**config.mk**
```make
export PLATFORM = ihp-sg13g2
export DESIGN_NAME = register_file_mp
export DESIGN_NICKNAME = d
export VERILOG_FILES = /design/src/rtl/regfile_pkg.sv /design/src/rtl/regfile_rd_port.sv /design/src/rtl/register_file_mp.sv
export SDC_FILE = /design/constraint.sdc
export NUM_CORES = 2
export LEC_CHECK = 0
export BUFFER_PORTS_ARGS = -buffer_cell sg13g2_buf_2
export CAP_MARGIN = 20
export CORE_MARGIN = 24
export CORE_UTILIZATION = 40
export DETAILED_ROUTE_END_ITERATION = 10
export GPL_ROUTABILITY_DRIVEN = 0
export GPL_TIMING_DRIVEN = 1
export PLACE_DENSITY = 0.62
export SETUP_SLACK_MARGIN = 0.4
export SYNTH_ARGS = -nofsm -noshare
export SYNTH_HDL_FRONTEND = slang
export SYNTH_SLANG_ARGS = --single-unit
```
**constraint.sdc**
```tcl
create_clock -name clk -period 71.1 [get_ports clk]
set_input_delay 17.775 -clock clk [delete_from_list [all_inputs] [get_ports clk]]
set_output_delay 17.775 -clock clk [all_outputs]
set_load 0.01 [all_outputs]
```
**src/rtl/regfile_pkg.sv**
```systemverilog
`default_nettype none
// +----------------------------------------------------------------------+
// | regfile_pkg : shared types and default sizes for register_file_mp     |
// | Rev 1.0                                                              |
// +----------------------------------------------------------------------+
package regfile_pkg;

  localparam int RF_DATA_W = 32;
  localparam int RF_ADDR_W = 5;
  localparam int RF_NUM_RD = 2;

  typedef enum logic [0:0] {
    RF_IDLE  = 1'b0,
    RF_CLEAR = 1'b1
  } rf_state_t;

endpackage
`default_nettype wire

```
**src/rtl/regfile_rd_port.sv**
```systemverilog
`default_nettype none
// +----------------------------------------------------------------------+
// | regfile_rd_port : one combinational read port, r0 forced to zero,    |
// | optional write bypass when REGFILE_BYPASS_EN is defined. Rev 1.0     |
// +----------------------------------------------------------------------+
module regfile_rd_port
  import regfile_pkg::*;
#(
  parameter int DATA_W = RF_DATA_W,
  parameter int ADDR_W = RF_ADDR_W
) (
  output logic [DATA_W-1:0]             rd_data,
  input  logic [ADDR_W-1:0]             addr,
  input  logic [(2**ADDR_W)*DATA_W-1:0] regs_flat
`ifdef REGFILE_BYPASS_EN
  ,
  input  logic                          byp_valid,
  input  logic [ADDR_W-1:0]             byp_addr,
  input  logic [DATA_W-1:0]             byp_data
`endif
);

  always_comb begin
    rd_data = '0;
    if (addr != '0) begin
      rd_data = regs_flat[int'(addr)*DATA_W +: DATA_W];
`ifdef REGFILE_BYPASS_EN
      if (byp_valid && (byp_addr == addr)) begin
        rd_data = byp_data;
      end
`endif
    end
  end

endmodule
`default_nettype wire

```
**src/rtl/register_file_mp.sv**
```systemverilog
`default_nettype none
// +----------------------------------------------------------------------+
// | register_file_mp : multi-read-port register file with bulk-clear     |
// | engine and debug tap; bypass via REGFILE_BYPASS_EN. Rev 1.0          |
// +----------------------------------------------------------------------+
module register_file_mp
  import regfile_pkg::*;
#(
  parameter int DATA_W  = RF_DATA_W,
  parameter int ADDR_W  = RF_ADDR_W,
  parameter int NUM_RD  = RF_NUM_RD,
  parameter int DBG_IDX = 3
) (
  input  logic                     clk,
  input  logic                     reset,
  input  logic                     reg_write,
  input  logic [ADDR_W-1:0]        rd_addr,
  input  logic [DATA_W-1:0]        write_data,
  input  logic [NUM_RD*ADDR_W-1:0] rs_addr,
  output logic [NUM_RD*DATA_W-1:0] rs_data,
  input  logic                     clr_req,
  output logic                     clr_busy,
  output logic                     wr_drop,
  output logic [DATA_W-1:0]        debug_reg
);

  localparam int              NUM_REGS  = 2**ADDR_W;
  localparam logic [ADDR_W-1:0] c_last_idx = {ADDR_W{1'b1}};
  localparam logic [ADDR_W-1:0] c_dbg_idx  = ADDR_W'(DBG_IDX);

  logic [DATA_W-1:0]          r_regs [NUM_REGS];
  logic [NUM_REGS*DATA_W-1:0] w_regs_flat;
  rf_state_t                  r_state;
  rf_state_t                  w_state_nxt;
  logic [ADDR_W-1:0]          r_idx;
  logic [ADDR_W-1:0]          w_idx_nxt;
  logic                       w_clr_busy;
  logic                       w_wr_req;
  logic                       w_wr_en;
  logic                       r_wr_drop;

  assign w_wr_req = reg_write && (rd_addr != '0);
  assign w_wr_en  = w_wr_req && !w_clr_busy;

  always_ff @(posedge clk or posedge reset) begin
    if (reset) begin
      r_state <= RF_IDLE;
      r_idx   <= '0;
    end else begin
      r_state <= w_state_nxt;
      r_idx   <= w_idx_nxt;
    end
  end

  always_comb begin
    w_state_nxt = r_state;
    w_idx_nxt   = r_idx;
    case (r_state)
      RF_IDLE: begin
        if (clr_req) begin
          w_state_nxt = RF_CLEAR;
          w_idx_nxt   = ADDR_W'(1);
        end
      end
      RF_CLEAR: begin
        if (r_idx == c_last_idx) begin
          w_state_nxt = RF_IDLE;
          w_idx_nxt   = '0;
        end else begin
          w_idx_nxt = r_idx + ADDR_W'(1);
        end
      end
      default: begin
        w_state_nxt = RF_IDLE;
        w_idx_nxt   = '0;
      end
    endcase
  end

  always_comb begin
    w_clr_busy = (r_state == RF_CLEAR);
  end

  // The clear engine owns the array while busy; a write in the same edge as
  // clr_req still lands because the engine is IDLE at that edge.
  always_ff @(posedge clk or posedge reset) begin
    if (reset) begin
      for (int i = 0; i < NUM_REGS; i++) begin
        r_regs[i] <= '0;
      end
    end else if (w_clr_busy) begin
      r_regs[r_idx] <= '0;
    end else if (w_wr_en) begin
      r_regs[rd_addr] <= write_data;
    end
  end

  always_ff @(posedge clk or posedge reset) begin
    if (reset) begin
      r_wr_drop <= 1'b0;
    end else begin
      r_wr_drop <= w_wr_req && w_clr_busy;
    end
  end

  genvar gi;
  generate
    for (gi = 0; gi < NUM_REGS; gi++) begin : g_flat
      assign w_regs_flat[gi*DATA_W +: DATA_W] = r_regs[gi];
    end

    for (gi = 0; gi < NUM_RD; gi++) begin : g_rd_port
      regfile_rd_port #(
        .DATA_W (DATA_W),
        .ADDR_W (ADDR_W)
      ) u_rd_port (
        .rd_data   (rs_data[gi*DATA_W +: DATA_W]),
        .addr      (rs_addr[gi*ADDR_W +: ADDR_W]),
        .regs_flat (w_regs_flat)
`ifdef REGFILE_BYPASS_EN
        ,
        .byp_valid (w_wr_en),
        .byp_addr  (rd_addr),
        .byp_data  (write_data)
`endif
      );
    end
  endgenerate

  assign clr_busy  = w_clr_busy;
  assign wr_drop   = r_wr_drop;
  assign debug_reg = r_regs[c_dbg_idx];

endmodule
`default_nettype wire

```
-- Yosys cells after proc, flatten, opt, wreduce, memory -nomap -nowiden
Cells that the tools add are included.
- word-level logic and storage cells: 74
- register bits after elaboration: 1031
- input port bits: 51
- bitwise logic cells: 5
- $lt $le $gt $ge: 4
- $add $sub $neg: 1
- equality and inequality tests: 2
- multiplexer cells: 15
- shifts and indexed selects: 2
- reduce and logical (&&, ||, !) cells: 10
- operators with widths (cell ; count):
    $mux W1024 ; 2
    $shiftx A1024 B11 Y32 ; 2
    $and A1024 B1024 Y1024 ; 1
    $bwmux W1024 ; 1
    $not A1024 Y1024 ; 1
    $demux W32 S5 ; 2
    $mux W32 ; 4
    $reduce_bool A5 Y1 ; 3
    $ge A6 B6 Y1 const B ; 2
    $lt A6 B1 Y1 const B ; 2
    $not A5 Y6 ; 2
    $mux W5 ; 2
    $pmux W5 S2 ; 1
    $add A5 B1 Y5 const B ; 1
    $eq A5 B5 Y1 const B ; 1
    $logic_and A1 B1 Y1 ; 5
    $mux W1 ; 2
    $ne A2 B2 Y1 const B ; 1
    $pmux W1 S2 ; 1
    $reduce_bool A2 Y1 ; 1
    $logic_not A1 Y1 ; 1
    $not A1 Y1 ; 1

-- Logic depth before layout (Yosys ltp)
- word-level depth: 8
- depth in mapped cells: 11
- gate-level depth less buffers: 5

-- By module
Synthesis repeated with hierarchy kept, for this count alone.
- cell total of the unflattened synthesis: 6316
- area total of the unflattened synthesis: 120492.1 um^2
- modules (own cells, without submodules) (module ; cells an instance ; area each (um^2) ; times used):
    register_file_mp ; 4746 ; 88442.5 ; 1
    regfile_rd_port ; 785 ; 16024.8 ; 2

-- Worst setup path after synthesis
Ideal clock, no wire load.
- path type: input to output
- start point: input port rs_addr[1]
- end point: output port rs_data[13]
- setup slack: 34.662 ns
- arrival time: 18.663 ns
- stages: 7
- data required time: 53.325 ns
- cell sequence: buf_8 -> buf_8 -> buf_4 -> mux4_1 -> mux2_1 -> a221oi_1 -> nor2_1
- cells in the longest elaborated chain, start to end: 2
- elaborated cells between the ends (all ways): 3
- classes of those cells: shift: 1; mux: 1; reduce/logical: 1
- ends and longest elaborated chain (item ; RTL line ; source):
    from (decl) ; register_file_mp.sv:19 ; input logic [NUM_RD*ADDR_W-1:0] rs_addr,
    $shiftx A1024 B11 Y32 / $reduce_bool A5 Y1 (equally long branches) ; regfile_rd_port.sv:26, regfile_rd_port.sv:25 ;
    $mux W32 (*) ; regfile_rd_port.sv:25 ; if (addr != '0) begin
    to (decl) ; register_file_mp.sv:20 ; output logic [NUM_RD*DATA_W-1:0] rs_data,
Every way passes the cells marked *; elsewhere a longest branch is shown, timed or not.

-- Worst setup path after layout
- start point: input port rs_addr[1]
- end point: output port rs_data[11]
Same word-level chain as after synthesis.

==> results by group <==
Place
  • Inst Count DP: 5,829
  • Placed wire-length estimate: 247,400 um
  • Port Buffers: 148
  • Placed Area: 104,400 um^2
  • Dpl ws: 31.97 ns

Synthesis
  • Sequential fraction of the synthesis area: 46.88%
  • Count leader, synth: o21ai_1
  • Cells after Synth: 5,470
  • Avg Inst Size Synth: 19.70 um^2
  • Top FF cell, synth: dfrbpq_1
  • Yosys top cell by area: dfrbpq_1
  • Register bit total from synthesis: 1,031
  • Yosys warns: 1
  • Post-synth cell types: 38
  • Main area contributors after synthesis: dfrbpq_1, mux4_1, o21ai_1
  • Synth Cell Area: 107,700 um^2
  • Most frequent cells after synthesis: o21ai_1, dfrbpq_1, nand2_1, mux4_1, mux2_1
  • Yosys top cell area share: 46.88%
  • Mapped Nets: 5,521

STA
  • RSZ-0062 raised after global routing: false
  • Post-layout min period: 39.16 ns
  • Peak Freq: 25.53 MHz
  • Slew @ Worst Pin: 1.553 ns
  • Setup-failing EPs final: 0
  • Slew headroom: 38.07%
  • Clock Skews: 0.03115 ns
  • Final setup TNS: 0 ns
  • Max-fanout violation count: 1
  • Fin. Hold Viols: 0
  • Final period util: 55.08%
  • Final WS setup: 31.94 ns
  • WHS: 0.2787 ns
  • Final Max Tran Viols: 0

Critical path
  • CP arrival: 21.39 ns
  • Crit path top cell by count: buf_1
  • CP endpoint kind: primary output
  • Crit-path leading delay family: buffers and inverters
  • Slowest CP cell: buf_1
  • Worst EP required: 53.32 ns
  • Critical R2R Capture: r_regs[80]
  • End of the critical path: rs_data[11]
  • Crit path cell chain: buf_2, buf_1, buf_1, buf_1, buf_1, buf_1, buf_1, buf_1, buf_1, buf_1, mux4_1, a22oi_1, nand3_1, nor2b_1, buf_2
  • Critical R2R Launch: clr_busy
  • Critical path class: in -> out
  • Worst reg2reg setup slack: 68.23 ns
  • Buffer and inverter count on the worst path: 11
  • Worst-path fanout max: 8
  • R2R cell count: 9
  • Levels on crit path: 15
  • Crit path from: rs_addr[1]
  • Slowest cell delay on critical path: 0.36 ns
  • Startpoint Class: primary input

Power
  • Pwr dens: 14.72 nW/um^2
  • Maximum VDD drop: 0.9191 mV
  • Leakage power: 10.31 uW

Clock network
  • CTS tree: built
  • CTS Buf Count: 178
  • Post-CTS Resized: 0
  • CTS max path bufs: 4
  • CTS root buffer: buf_16
  • CTS H-tree lvls: 5
  • Skew-Pair Late Insertion Delay: 0.44 ns
  • CTS sink cnt: 1,031
  • Clock slew at reported path FFs: 0.03 ns
  • Cts hold-fix bufs: 0
  • # Post-CTS Setup Buffers: 0

Layout
  • Flip-flop count of the largest register, all copies and words added: 992
  • Ant diodes: 0
  • Final-stage net count: 6,060
  • Filler-free cell count of the finished design: 6,009
  • Layout area overhead: 4.445%
  • Fin area: 112,500 um^2
  • Layout cell share with drive strength beyond 1: 5.991%

Floorplanning
  • Die ar.: 321,500 um^2
  • Die Wd: 567.0 um
  • Core area: 266,700 um^2
  • Io pins: 149
  • # Taps: 0
  • Row count: 136
  • Die Y: 567.0 um
  • Starting Density: 40.39%

Route
  • DRT Metal2 WL: 145,800 um
  • DR WL Metal4: 27,980 um
  • DRT Pass-1 Iters: 5
  • WL final: 328,600 um
  • Routed len/inst: 54.68 um
  • Initial DRC count: 4,715
  • DRC Markers: 0
  • Drt via density: 8.261
  • Post-DRT Antenna Nets: 0
  • DR WL Metal3: 152,600 um
  • Vias: 49,643

Worst hold path
  • Hold WC Path Type: reg -> reg
  • Hold Crit Depth: 1

Global routing
  • First-pass GRT wire length: 451,200 um
  • Initial antenna violation count: 1
  • Vias in the first global route: 47,754
  • Global Route Usage Sum: 12.76%
  • Global route overflow: 0
  • Largest net degree at the start of global routing: 17

Status
  • Failing checks: fanout limit
  • Status: complete, but fails checks

Flow run
  • Max-cap violations: 0
-- power breakdown --
part,switching (uW),total [uW],internal [uW]
Combinational,130,207,76.6
Clock,191,567,367
Sequential,28.0,882,853
-- how the worst min path moves through the flow --
stage                 startpoint      endpoint  slack [ns]
floorplan           r_regs[1011]  r_regs[1011]        0.26
global placement    r_regs[1011]  r_regs[1011]        0.27
detailed placement  r_regs[1011]  r_regs[1011]        0.27
CTS                 r_regs[1011]  r_regs[1011]        0.28
global route        r_regs[1011]  r_regs[1011]        0.29
finish              r_regs[1011]  r_regs[1011]        0.28
-- per-layer routing --
layer   vias to the layer above  global-route usage (%)  part of all wire, %
Metal1                    21736                       -                    -
Metal2                    24869                   28.73                   44
Metal3                     2895                   21.38                   46
Metal4                      143                   1.477                  8.5
Metal5                        -                  0.2002                 0.67
-- placed cells by master (no fill, tap or decap), drive strengths merged --
master     n
nor3      11
inv      108
and3      20
a21oi     77
o21ai   1047
xnor2      3
nand3     73
and2      23
a221oi   131
mux4     355
a21o      90
nand2   1006
nor2     141
nor4      11
dfrbpq  1031
and4      15
buf     1213
nand2b   116
nor2b     96
a22oi    126
nand4     28
nand3b     4
mux2     274
or2       10
-- metrics by stage --
stage          total power (uW)  util, %
2_1_floorplan              1085        -
3_3_place_gp               1086    39.14
3_5_place_dp               1089    39.14
4_1_cts                    1637    42.19
5_1_grt                    1679    42.19
6_report                   1656    42.19
-- cell families (layout without fill, tap and decap cells) --
| logic type | after synthesis | count (layout) | share of synthesized area [%] |
|---|---|---|---|
| mux | 629 | 629 | 17.17 |
| buf+inv | 782 | 1321 | 10.86 |
| flops | 1031 | 1031 | 46.88 |
| simple gates | 1554 | 1554 | 11.49 |
| compound gates | 1471 | 1471 | 13.57 |
| xor+xnor | 3 | 3 | 0.04042 |
-- layout make-up --
type | count | area (um^2)
Fill cell | 15672 | 154200
Clock buffer | 179 | 8119
Multi-Input combinational cell | 3657 | 45540
Sequential cell | 1031 | 50510
Inverter | 107 | 595.1
Timing Repair Buffer | 1034 | 7773
Clock inverter | 1 | 5.443
Power figures use the tool's default switching activity.
